## config.mk

```make
export PLATFORM = asap7
export DESIGN_NAME = bus_arbiter_flat
export DESIGN_NICKNAME = d
export VERILOG_FILES = /design/src/rtl/bus_arbiter_if.sv /design/src/rtl/bus_arbiter.sv /design/src/flat_wrapper.sv
export SDC_FILE = /design/constraint.sdc
export NUM_CORES = 1
export LEC_CHECK = 0
export BUFFER_PORTS_ARGS = -buffer_cell BUFx2_ASAP7_75t_R
export CORE_UTILIZATION = 53
export CORNER = TC
export CTS_CLUSTER_DIAMETER = 8
export DETAILED_ROUTE_END_ITERATION = 8
export PLACE_DENSITY_LB_ADDON = 0.2
export SLEW_MARGIN = 20
export SYNTH_ARGS = -nofsm -noshare
export SYNTH_HDL_FRONTEND = slang
export SYNTH_SLANG_ARGS = --single-unit
```

## constraint.sdc

```tcl
# times in ps, capacitances in fF
create_clock -name clk -period 265 [get_ports clk]
set_input_delay 53 -clock clk [delete_from_list [all_inputs] [get_ports clk]]
set_output_delay 53 -clock clk [all_outputs]
set_load 0.5 [all_outputs]
```

## src/rtl/bus_arbiter_if.sv

```systemverilog
// Bus arbiter interface: request lines in, ownership/LED-stage signals out.
// The master modport is the arbiter side, the slave modport the requester/LED side.
interface bus_arbiter_if #(
  parameter int unsigned NUM_REQ = 4,
  parameter int unsigned ID_W    = 2
);
  logic [NUM_REQ-1:0] req;
  logic [NUM_REQ-1:0] owner_oe;
  logic               bus_en;
  logic [NUM_REQ-1:0] decode;
  logic [ID_W-1:0]    owner_id;
  logic               busy;
  logic               timeout_pulse;

  modport master (
    input  req,
    output owner_oe,
    output bus_en,
    output decode,
    output owner_id,
    output busy,
    output timeout_pulse
  );

  modport slave (
    output req,
    input  owner_oe,
    input  bus_en,
    input  decode,
    input  owner_id,
    input  busy,
    input  timeout_pulse
  );
endinterface

```

## src/rtl/bus_arbiter.sv

```systemverilog
// Round-robin arbiter for the shared tri-state LED bus with one dead turnaround cycle.
// Optional forced release after MAX_HOLD grant cycles when ARB_TIMEOUT_EN is defined.
module bus_arbiter #(
  parameter int unsigned NUM_REQ  = 4,
  parameter int unsigned ID_W     = 2,
  parameter int unsigned MAX_HOLD = 15,
  parameter int unsigned CNT_W    = 4
) (
  input  logic          clk,
  input  logic          rst,
  bus_arbiter_if.master bus
);

  typedef enum logic [1:0] {StIdle, StGrant, StTurn} state_e;

  if ((2 ** CNT_W) <= MAX_HOLD) begin : g_bad_cnt_w
    $error("CNT_W too narrow for MAX_HOLD");
  end

  state_e             state_q;
  logic [ID_W-1:0]    ptr_q;
  logic [CNT_W-1:0]   cnt_q;
  logic [NUM_REQ-1:0] owner_oe_q;
  logic [NUM_REQ-1:0] decode_q;
  logic               bus_en_q;
  logic [ID_W-1:0]    owner_id_q;
  logic               busy_q;
  logic               timeout_q;

  logic [NUM_REQ-1:0] req;
  logic               any_req;
  logic [ID_W-1:0]    winner;
  logic [ID_W-1:0]    idx;
  logic               found;
  logic [NUM_REQ-1:0] winner_oh;
  logic               owner_req;
  logic               hold_expired;
  logic [ID_W-1:0]    ptr_after_owner;

  assign req     = bus.req;
  assign any_req = |req;

  // First set request at or above ptr, wrapping modulo NUM_REQ.
  always_comb begin
    winner = ptr_q;
    idx    = ptr_q;
    found  = 1'b0;
    for (int unsigned i = 0; i < NUM_REQ; i++) begin
      idx = ID_W'((32'(ptr_q) + i) % NUM_REQ);
      if (!found && req[idx]) begin
        winner = idx;
        found  = 1'b1;
      end
    end
  end

  assign winner_oh       = NUM_REQ'(1) << winner;
  assign owner_req       = req[owner_id_q];
  assign ptr_after_owner = ID_W'((32'(owner_id_q) + 1) % NUM_REQ);

`ifdef ARB_TIMEOUT_EN
  localparam logic [CNT_W-1:0] HoldLast = CNT_W'(MAX_HOLD - 1);
  assign hold_expired = (cnt_q == HoldLast);
`else
  assign hold_expired = 1'b0;
`endif

  always_ff @(posedge clk) begin
    if (rst) begin
      state_q    <= StIdle;
      ptr_q      <= '0;
      cnt_q      <= '0;
      owner_oe_q <= '0;
      decode_q   <= '0;
      bus_en_q   <= 1'b0;
      owner_id_q <= '0;
      busy_q     <= 1'b0;
      timeout_q  <= 1'b0;
    end else begin
      timeout_q <= 1'b0;
      case (state_q)
        StIdle, StTurn: begin
          if (any_req) begin
            state_q    <= StGrant;
            owner_oe_q <= winner_oh;
            decode_q   <= winner_oh;
            owner_id_q <= winner;
            bus_en_q   <= 1'b1;
            busy_q     <= 1'b1;
            cnt_q      <= '0;
          end else begin
            state_q <= StIdle;
            busy_q  <= 1'b0;
          end
        end
        StGrant: begin
          if (cnt_q != '1) begin
            cnt_q <= cnt_q + 1'b1;
          end
          // A forced release is only distinguishable from a normal one while req is still up.
          if (!owner_req || hold_expired) begin
            state_q    <= StTurn;
            owner_oe_q <= '0;
            decode_q   <= '0;
            bus_en_q   <= 1'b0;
            ptr_q      <= ptr_after_owner;
            timeout_q  <= owner_req;
          end
        end
        default: begin
          state_q    <= StIdle;
          owner_oe_q <= '0;
          decode_q   <= '0;
          bus_en_q   <= 1'b0;
          busy_q     <= 1'b0;
        end
      endcase
    end
  end

  assign bus.owner_oe      = owner_oe_q;
  assign bus.decode        = decode_q;
  assign bus.bus_en        = bus_en_q;
  assign bus.owner_id      = owner_id_q;
  assign bus.busy          = busy_q;
  assign bus.timeout_pulse = timeout_q;

endmodule

```

## src/flat_wrapper.sv

```systemverilog
// flat-port wrapper written by rule: the top's interface ports become plain ports
module bus_arbiter_flat 
#(
  parameter int unsigned NUM_REQ  = 4,
  parameter int unsigned ID_W     = 2,
  parameter int unsigned MAX_HOLD = 15,
  parameter int unsigned CNT_W    = 4
)
  (clk, rst, bus_req, bus_owner_oe, bus_bus_en, bus_decode, bus_owner_id, bus_busy, bus_timeout_pulse);
  bus_arbiter_if #(.NUM_REQ(NUM_REQ), .ID_W(ID_W)) bus_i ();
  input  logic clk;
  input  logic rst;
  input wire logic [$bits(bus_i.req)-1:0] bus_req;
  output wire logic [$bits(bus_i.owner_oe)-1:0] bus_owner_oe;
  output wire logic [$bits(bus_i.bus_en)-1:0] bus_bus_en;
  output wire logic [$bits(bus_i.decode)-1:0] bus_decode;
  output wire logic [$bits(bus_i.owner_id)-1:0] bus_owner_id;
  output wire logic [$bits(bus_i.busy)-1:0] bus_busy;
  output wire logic [$bits(bus_i.timeout_pulse)-1:0] bus_timeout_pulse;
  assign bus_i.req = bus_req;
  assign bus_owner_oe = bus_i.owner_oe;
  assign bus_bus_en = bus_i.bus_en;
  assign bus_decode = bus_i.decode;
  assign bus_owner_id = bus_i.owner_id;
  assign bus_busy = bus_i.busy;
  assign bus_timeout_pulse = bus_i.timeout_pulse;
  bus_arbiter #(.NUM_REQ(NUM_REQ), .ID_W(ID_W), .MAX_HOLD(MAX_HOLD), .CNT_W(CNT_W)) u_core (.clk(clk), .rst(rst), .bus(bus_i));
endmodule
```

==> results of run 1 <==
[worst max-delay path, delay by kind of cell (launching register included)]
kind,cells,cell delay (ps)
and+or+nand+nor,1,24
buffers and inverters,1,30
AOI/OAI and AO/OA,3,116
DFF,1,64
[sequential cells by signal, summed over array words and instances, names as in the netlist]
name                 cells
u_core.ptr_q             2
u_core.bus.busy          1
u_core.bus.owner_oe      4
u_core.bus.owner_id      2
u_core.bus.bus_en        1
u_core.state_q           2
[worst max-delay path by stage]
stage	start	endpoint	slack, ps
3_5_place_dp	bus_req[1]	u_core.bus.owner_oe[2]$_SDFFE_PP0P_	17
4_1_cts	u_core.ptr_q[1]$_SDFFE_PP0P_	u_core.bus.owner_oe[2]$_SDFFE_PP0P_	29
3_3_place_gp	bus_req[1]	u_core.bus.owner_oe[2]$_SDFFE_PP0P_	19
6_report	u_core.ptr_q[1]$_SDFFE_PP0P_	u_core.bus.owner_oe[2]$_SDFFE_PP0P_	28
5_1_grt	u_core.ptr_q[1]$_SDFFE_PP0P_	u_core.bus.owner_oe[2]$_SDFFE_PP0P_	20
2_1_floorplan	bus_req[0]	u_core.bus.owner_oe[0]$_SDFFE_PP0P_	25
[area by class of cell]
cell class	instances	area, um^2	area share
well taps	32	0.933	0.0756
repair buffers	18	1.33	0.108
inverters	15	0.656	0.0532
multi-input cells	53	5.66	0.459
clock buffers	3	0.219	0.0177
tie cells	1	0.0437	0.00355
flip-flops and latches	12	3.50	0.284
[power by group through the flow]
stage | Combinational (mW) | Sequential (mW) | Clock, mW
floorplan | 0.0367 | 0.0680 | 0
global placement | 0.0434 | 0.0688 | 0
detailed placement | 0.0436 | 0.0689 | 0
CTS | 0.0438 | 0.0667 | 0.0287
global route | 0.0457 | 0.0671 | 0.0305
finish | 0.0435 | 0.0667 | 0.0283
[kinds of logic (layout without fill, tap and decap cells)]
logic type                Yosys count  after routing
DFF                                12             12
buffers and inverters              23             36
other                               1              1
AOI/OAI and AO/OA                  26             26
xor gates and xnor gates            1              1
and+or+nand+nor                    26             26
[per-layer routing]
| layer | up-vias | routed length [um] | global-route usage | share of wire |
|---|---|---|---|---|
| M1 | 323 | - | - | - |
| M2 | 394 | 66 | 0.110 | 0.37 |
| M3 | 46 | 82 | 0.101 | 0.46 |
| M4 | 12 | 23 | 0.0260 | 0.13 |
| M5 | 0 | 8 | 0.0318 | 0.044 |
| M6 | 0 | 0 | 0 | 0 |
| M7 | - | 0 | 0 | 0 |
[cells in the final DEF, fill, tap and decap left out, drive strengths merged]
master  count
BUF        21
INV        15
DFFHQN     12
NAND2       7
OA211       6
AO21        5
OR3         5
NOR2        5
OR2         4
AOI21       4
AO32        4
AND3        3
OA21        3
OA31        2
XNOR2       1
OR4         1
OAI22       1
AO221       1
AND2        1
TIELO       1
==> reports/metrics.yaml, run 1 <==
critical_path:
  reg2reg_slack_ps: 28
  endpoint_kind: "register"
  slowest_stage: "DFFHQNx1"
  cp_max_fo: 7
  worstPathCellList: "INVx1 -> AO32x1 -> AO221x1 -> AND3x1 -> AO32x2"
  critical_path_class: "register to register"
  worstPathRequired_ps: 304
  slowest_delay_ps: 64
  reg2regPathDepth: 5
  crit_path_start_kind: "register"
  cp.arrival_ps: 276
  worst_r2r_startpoint: "u_core.ptr_q[1]$_SDFFE_PP0P_"
  r2r-end: "u_core.bus.owner_oe[2]$_SDFFE_PP0P_"
place:
  dpl_cell_area_um2: 12.1
  post-place-ws_ps: 17.1
  hpwlAfterDp_um: 149
  gp_congestion: 0.477
  dp.cells: 131
  portBuffers: 17
min_path:
  hold_end: "u_core.bus.owner_oe[3]$_SDFFE_PP0P_"
  hold_depth: 2
  min_from: "rst"
  hp-class: "primary input to register"
sta:
  tightest_slew_ps: 63.1
  finalCritPeriodShare: 0.896
  rsz0062_at_grt: "false"
  fin_skew_ps: 2.87
  finalWorstSetupSlack_ps: 27.6
  slew_headroom: 0.803
  setup_tns_ps: 0
  slew_violations: 0
  hold_ws_ps: 37.4
  setup_viol: 0
  fin_crit_ps: 237
  hold_viol_final: 0
  clock.fmax_mhz: 4210
finish:
  fill_cells: 131
  post-route-cell-area_um2: 12.3
  syn2layout_area_growth_pct: 16.4
  final_nets: 110
  fin_cells: 134
  antenna_cells: 0
  layout-drive-gt1-share: 0.412
  final_util: 0.645
synth:
  syn_inst: 89
  syn-cell-area_um2: 10.6
  synth-compound-area-share: 0.296
  synth_most_common_cell: "INVx1"
  synth_fa_ha_area_frac: 0
  yosys-top-cells-area: "DFFHQNx1, OA211x2, INVx1"
  synth_xor_area_frac: 0.0151
  synth_seq_cells: 12
  yosys_warnings: 1
  yosys-top-cells-count: "INVx1, DFFHQNx1, NAND2x1"
  synth_top_cell_by_area: "DFFHQNx1"
  async_flop_share: 0
  yosysSeqAreaShare: 0.330
  synth.distinct_cells: 24
  ys.flop_type: "DFFHQNx1"
  synth_top_cell_area_share: 0.330
  syn_nets: 95
  yosys.area_share.simple: 0.223
  synth_comb_area_leader: "compound AO/OA/AOI/OAI gates"
  syn_avg_cell_area_um2: 0.119
floorplanning:
  coreArea_um2: 19.1
  fp-row-count: 16
  dieArea_um2: 41.9
  die_h_um: 6.47
  chipWidth_um: 6.47
  pin_count: 19
  initial_utilization: 0.554
power:
  irDropWorstVdd_uv: 3350
  p_clk_frac: 0.204
  p_comb_frac: 0.314
  p_per_area_nw_per_um2: 11200
  pwr-share-seq: 0.482
  p_switching_mw: 0.0428
  p_int_mw: 0.0957
  switching_share: 0.309
  p_leak_nw: 9.94
  p_total_mw: 0.139
global_routing:
  grt_pass1_vias: 707
  grt_use_total: 0.0543
  grt-ovfl-total: 0
  grt_first_pass_wirelength_um: 286
  grt_max_degree: 9
clock_network:
  cts.sinks: 12
  h-tree-depth: 1
  clk_pin_slew_ps: 22
  ctsResizeCount: 0
  cts_setup_buffers: 0
  cts_root_buf: "BUFx2"
  cts_tree: "built"
  clkLatencyLatePin_ps: 41
  cts_hold_buf: 0
  numCtsBuffers: 3
  clk_path_buf_depth: 2
job:
  maxCapViolCount: 0
route:
  drc: 0
  num_vias: 775
  drt-initial-drc-count: 20
  viasPerCell: 5.78
  first_pass_iters: 3
  drtAntennaViolNets: 0
  finalWirelength_um: 180
  wire_per_inst_um: 1.34
status:
  outcome: "completed"
No activity file was read; power rests on OpenSTA's default activity.
==> inputs of run 2 (changes only) <==
RECOVER_POWER = 100   (was not set)
==> reports/metrics.yaml, run 2 (synthesized netlist as in run 1, its figures left out) <==
power:
  p_per_area_nw_per_um2: 11200  # about the same
  irDropWorstVdd_uv: 3380  # +0.91%
  p_leak_nw: 9.88  # -0.62%
floorplanning:
  initial_utilization: 0.554  # unchanged
  die_h_um: 6.47  # unchanged
  chipWidth_um: 6.47  # unchanged
  fp-row-count: 16  # unchanged
  dieArea_um2: 41.9  # unchanged
  coreArea_um2: 19.1  # unchanged
  pin_count: 19  # unchanged
status:
  outcome: "completed"
global_routing:
  grt_pass1_vias: 707  # unchanged
  grt_use_total: 0.0543  # unchanged
  grt_first_pass_wirelength_um: 286  # unchanged
  grt-ovfl-total: 0  # unchanged
  grt_max_degree: 9  # unchanged
sta:
  slew_violations: 0  # unchanged
  setup_tns_ps: 0  # unchanged
  hold_ws_ps: 37.4  # -0.00310 ps
  rsz0062_at_grt: "false"
  hold_viol_final: 0  # unchanged
  setup_viol: 0  # unchanged
  fin_skew_ps: 2.86  # -0.00263 ps
  slew_headroom: 0.803  # unchanged
  fin_crit_ps: 237  # -0.371 ps
  finalCritPeriodShare: 0.894  # -0.00140
  finalWorstSetupSlack_ps: 28.0  # +0.371 ps
  tightest_slew_ps: 63.1  # unchanged
  clock.fmax_mhz: 4220  # +0.16%
route:
  num_vias: 775  # unchanged
  drtAntennaViolNets: 0  # unchanged
  wirelength_m2_um: 66  # unchanged
  viasPerCell: 5.78  # unchanged
  wl_m3_um: 82  # unchanged
  route.m4.wl_um: 23  # unchanged
  wire_per_inst_um: 1.34  # unchanged
  drt-initial-drc-count: 20  # unchanged
  drc: 0  # unchanged
  first_pass_iters: 3  # unchanged
  finalWirelength_um: 180  # unchanged
critical_path:
  slowest_delay_ps: 64  # about the same
  crit_buf_inv: 1  # unchanged
  slowest_stage: "DFFHQNx1"
  endpoint_kind: "register"
  path_delay_family: "compound AO/OA/AOI/OAI gates"
  worstPathCellList: "INVx1 -> AO32x1 -> AO221x1 -> AND3x1 -> AO32x2"
  cp.arrival_ps: 276  # about the same
  worstPathRequired_ps: 304  # about the same
  cp_max_fo: 7  # unchanged
  critical_path_class: "register to register"
  crit_path_start_kind: "register"
clock_network:
  clk_path_buf_depth: 2  # unchanged
  clkLatencyLatePin_ps: 41  # about the same
  numCtsBuffers: 3  # unchanged
  cts_root_buf: "BUFx2"
  cts_setup_buffers: 0  # unchanged
  h-tree-depth: 1  # unchanged
  cts.sinks: 12  # unchanged
  cts_tree: "built"
  clk_pin_slew_ps: 22  # about the same
  cts_hold_buf: 0  # unchanged
  ctsResizeCount: 0  # unchanged
finish:
  final_cell_mix: "BUFx2, INVx1, DFFHQNx1, NAND2x1, OA211x2"
  final_common_cell: "BUFx2"
  layout-drive-gt1-share: 0.412  # unchanged
  final_util: 0.644  # -0.000762
  final_nets: 110  # unchanged
  syn2layout_area_growth_pct: 16.2
  largest_reg_flops: 4  # unchanged
  antenna_cells: 0  # unchanged
place:
  hpwlAfterDp_um: 149  # unchanged
  post-place-ws_ps: 17.1  # unchanged
  portBuffers: 17  # unchanged
  gp_congestion: 0.477  # unchanged
job:
  maxCapViolCount: 0  # unchanged
min_path:
  hp-class: "primary input to register"
## run 2: changes by cell type in the layout (fill, tap and decap cells not counted)
cell,before,now
BUFx2,20,21
BUFx3,1,0
## run 2: through the flow
stage                     instances  cell area (um^2)  power (mW)
final                           134              12.3       0.138
after global routing            134              12.3       0.143
after CTS                       134              12.3       0.139
after detailed placement        131              12.1       0.112
after global placement          131              12.1       0.112
after floorplan                  89              10.6       0.105
## run 2: path summary, 6_finish.rpt
check	depth (start not counted)	endpoint	from	slack (ps)
max	5	u_core.bus.owner_oe[2]$_SDFFE_PP0P_	u_core.ptr_q[1]$_SDFFE_PP0P_	28
min	2	u_core.bus.owner_oe[3]$_SDFFE_PP0P_	rst	37
max reg2reg	5	u_core.bus.owner_oe[2]$_SDFFE_PP0P_	u_core.ptr_q[1]$_SDFFE_PP0P_	28
min reg2reg	2	u_core.bus.owner_oe[1]$_SDFFE_PP0P_	u_core.bus.owner_oe[1]$_SDFFE_PP0P_	69
## run 2: final cells by class
type | count | area, um^2
fillers | 131 | 6.81
tie cells | 1 | 0.0437
flip-flops and latches | 12 | 3.50
inverters | 15 | 0.656
multi-input cells | 53 | 5.66
repair buffers | 18 | 1.31
clock buffers | 3 | 0.219
well taps | 32 | 0.933
## run 2: layer usage
layer,global-route usage,part of all wire,vias up
M6,0,0,0
M7,0,0,-
M3,0.101,0.46,46
M1,-,-,323
M2,0.110,0.37,394
M4,0.0260,0.13,12
M5,0.0318,0.044,0
## run 2: worst reg2reg max path: cells and delay by family (launching register included)
kind	cells	stage delay (ps)
AOI/OAI and AO/OA	3	117
DFF	1	64
and+or+nand+nor	1	24
buffers and inverters	1	31
## run 2: power breakdown
group | total [mW] | internal, mW | switching, mW
Combinational | 0.0435 | 0.0224 | 0.0211
Sequential | 0.0667 | 0.0616 | 0.00513
Clock | 0.0283 | 0.0117 | 0.0166
==> inputs of run 3 (changes only) <==
ABC_AREA = 1   (was not set)
CORE_UTILIZATION = 57   (was 53)
==> reports/metrics.yaml, run 3 <==
status:
  outcome: "complete, but fails checks"
  violations: "setup timing"
synth:
  synth_top_cell_by_area: "DFFHQNx1"
  syn-cell-area_um2: 17.2  # +63%
  syn_nets: 155  # +63%
  synth-compound-area-share: 0.301  # +0.00519
  synth_xor_area_frac: 0.0279  # +0.0128
  synth_seq_cells: 12  # unchanged
  synth_top_cell_area_share: 0.203  # -0.127
  syn_avg_cell_area_um2: 0.116  # -2.8%
  syn_inst: 149  # +67%
  synth_most_common_cell: "INVx1"
  async_flop_share: 0  # unchanged
  synth_fa_ha_area_frac: 0  # unchanged
  ys.flop_type: "DFFHQNx1"
  synth_comb_area_leader: "simple AND/OR/NAND/NOR gates"
  yosys-top-cells-area: "DFFHQNx1, OAI21x1, AOI21x1"
  yosys_warnings: 1  # unchanged
  yosysSeqAreaShare: 0.203  # -0.127
  synth.distinct_cells: 26  # +8.3%
  yosys.area_share.simple: 0.340  # +0.117
  yosys-top-cells-count: "INVx1, NAND2x1, NOR2x1, OAI21x1, AOI21x1"
sta:
  fin_skew_ps: 3.34  # +0.479 ps
  fin_crit_ps: 291  # +54.1 ps
  finalWorstSetupSlack_ps: -26.1  # -54.1 ps
  rsz0062_at_grt: "true"
  finalCritPeriodShare: 1.10  # +0.204
  hold_ws_ps: 35.4  # -2.01 ps
  slew_violations: 0  # unchanged
  clock.fmax_mhz: 3430  # -19%
  hold_viol_final: 0  # unchanged
  setup_tns_ps: -142  # -142 ps
  slew_headroom: 0.777  # -0.0255
  tightest_slew_ps: 71.3  # +8.17 ps
  setup_viol: 6  # +6
clock_network:
  cts_tree: "built"
  cts.sinks: 12  # unchanged
  clk_path_buf_depth: 2  # unchanged
  clk_pin_slew_ps: 25  # +3 ps
  h-tree-depth: 1  # unchanged
  cts_hold_buf: 0  # unchanged
  numCtsBuffers: 3  # unchanged
  cts_root_buf: "BUFx2"
  clkLatencyLatePin_ps: 42  # about the same
critical_path:
  slowest_delay_ps: 61  # -3 ps
  cpMostUsedCell: "OAI21x1"
  endpoint_kind: "register"
  critical_path_class: "register to register"
  worstPathRequired_ps: 293  # -11 ps
  cp_max_fo: 6  # -1
  crit_path_start_kind: "register"
  worstPathCellList: "BUFx6f -> XOR2x2 -> OAI21x1 -> INVx1 -> OAI21x1 -> NOR2x2 -> NAND2x1 -> AOI21x1 -> OAI21x1 -> AOI21x1"
  cp.arrival_ps: 319  # +43 ps
  slowest_stage: "DFFHQNx1"
route:
  num_vias: 1242  # +60%
  finalWirelength_um: 300  # +67%
  wire_per_inst_um: 1.32  # -2.0%
  viasPerCell: 5.45  # -5.8%
  drtAntennaViolNets: 0  # unchanged
  drc: 0  # unchanged
  drt-initial-drc-count: 14  # -30%
  first_pass_iters: 3  # unchanged
floorplanning:
  coreArea_um2: 29.5  # +54%
  pin_count: 19  # unchanged
  fp-row-count: 20  # +4
  dieArea_um2: 56.3  # +34%
  die_h_um: 7.50  # +16%
  chipWidth_um: 7.50  # +16%
  initial_utilization: 0.586  # +0.0315
finish:
  final_common_cell: "BUFx3"
  final_nets: 195  # +77%
  largest_reg_flops: 4  # unchanged
  antenna_cells: 0  # unchanged
  syn2layout_area_growth_pct: 26.4
  fill_cells: 176  # +34%
  fin_cells: 228  # +70%
  post-route-cell-area_um2: 21.8  # +77%
  layout-drive-gt1-share: 0.399  # -0.0128
  final_cell_mix: "BUFx3, INVx1, BUFx2, OAI21x1, AOI21x1"
  final_util: 0.740  # +0.0960
global_routing:
  grt_max_degree: 10  # +1
  grt_use_total: 0.0708  # +0.0165
  grt-ovfl-total: 0  # unchanged
  grt_first_pass_wirelength_um: 524  # +83%
  grt_pass1_vias: 1265  # +79%
power:
  p_total_mw: 0.332  # +140%
  p_leak_nw: 18.1  # +84%
  irDropWorstVdd_uv: 7970  # +140%
  p_per_area_nw_per_um2: 15200  # +35%
place:
  hpwlAfterDp_um: 268  # +80%
  gp_congestion: 0.477  # about the same
  dp.cells: 221  # +69%
  post-place-ws_ps: -26.9  # -44.0 ps
  portBuffers: 17  # unchanged
  dpl_cell_area_um2: 21.1  # +74%
job:
  maxCapViolCount: 0  # unchanged
min_path:
  hp-class: "primary input to register"
run 3: cell types whose count changed after synthesis, sizes merged, moves of 3 or more:
cell and delta:
INV +9, NAND2 +13, OR2 -4, NOR2 +16, AOI21 +11, OA21 +3, AO32 -4, OAI21 +16
NOR3 +5, OA211 -6, OR3 -4
run 3: area by class of cell:
type / instances / area [um^2] / share of cell area
tie cells: 1 / 0.0437 / 0.00201
multi-input cells: 103 / 11.9 / 0.545
repair buffers: 44 / 3.69 / 0.169
clock buffers: 4 / 0.335 / 0.0154
inverters: 24 / 1.18 / 0.0542
well taps: 40 / 1.17 / 0.0535
flip-flops and latches: 12 / 3.50 / 0.161
run 3: path summary, 6_finish.rpt:
kind | start | endpoint | slack [ps] | cells after the start
max | u_core.ptr_q[0]$_SDFFE_PP0P_ | u_core.bus.owner_oe[2]$_SDFFE_PP0P_ | -26 | 10
min | rst | u_core.bus.bus_en$_SDFFE_PP0P_ | 35 | 2
min reg2reg | u_core.bus.bus_en$_SDFFE_PP0P_ | u_core.bus.bus_en$_SDFFE_PP0P_ | 69 | 3
max reg2reg | u_core.ptr_q[0]$_SDFFE_PP0P_ | u_core.bus.owner_oe[2]$_SDFFE_PP0P_ | -26 | 10
run 3: cells by family after synthesis:
family / count (synthesis)
buf+inv: 33
flops: 12
xor+xnor: 3
compound gates: 45
other cells: 1
simple gates: 55
run 3: power breakdown:
part           total [mW]  leakage (nW)  switching [mW]  internal [mW]
logic               0.219          15.1           0.126         0.0926
clock network      0.0372         0.341          0.0187         0.0185
registers          0.0761          2.70         0.00756         0.0685
total               0.332          18.1           0.152          0.180
run 3: critical path, delay by kind of cell (launching register included):
family | cells | cell delay [ps]
flops | 1 | 61
compound gates | 5 | 92
xor+xnor | 1 | 42
buf+inv | 2 | 44
simple gates | 2 | 36
run 3: metal layers:
metal  part of all wire  wire (um)  track usage  vias to the layer above
M3                 0.58        175        0.171                       30
M6                    0          0            0                        0
M5                0.023          7       0.0244                        0
M1                    -          -            -                      552
M2                 0.34        101        0.127                      653
M4                0.050         15       0.0167                        7
M7                    0          0            0                        -
run 3: what timing repair did:
| item | 4_1_cts | 5_1_grt |
|---|---|---|
| pin swaps | 1 | 3 |
| gates resized for setup | 1 | 2 |
| endpoints found under the setup margin | 6 | 6 |
| setup buffers | 1 | 1 |
| cloned | 1 | 0 |
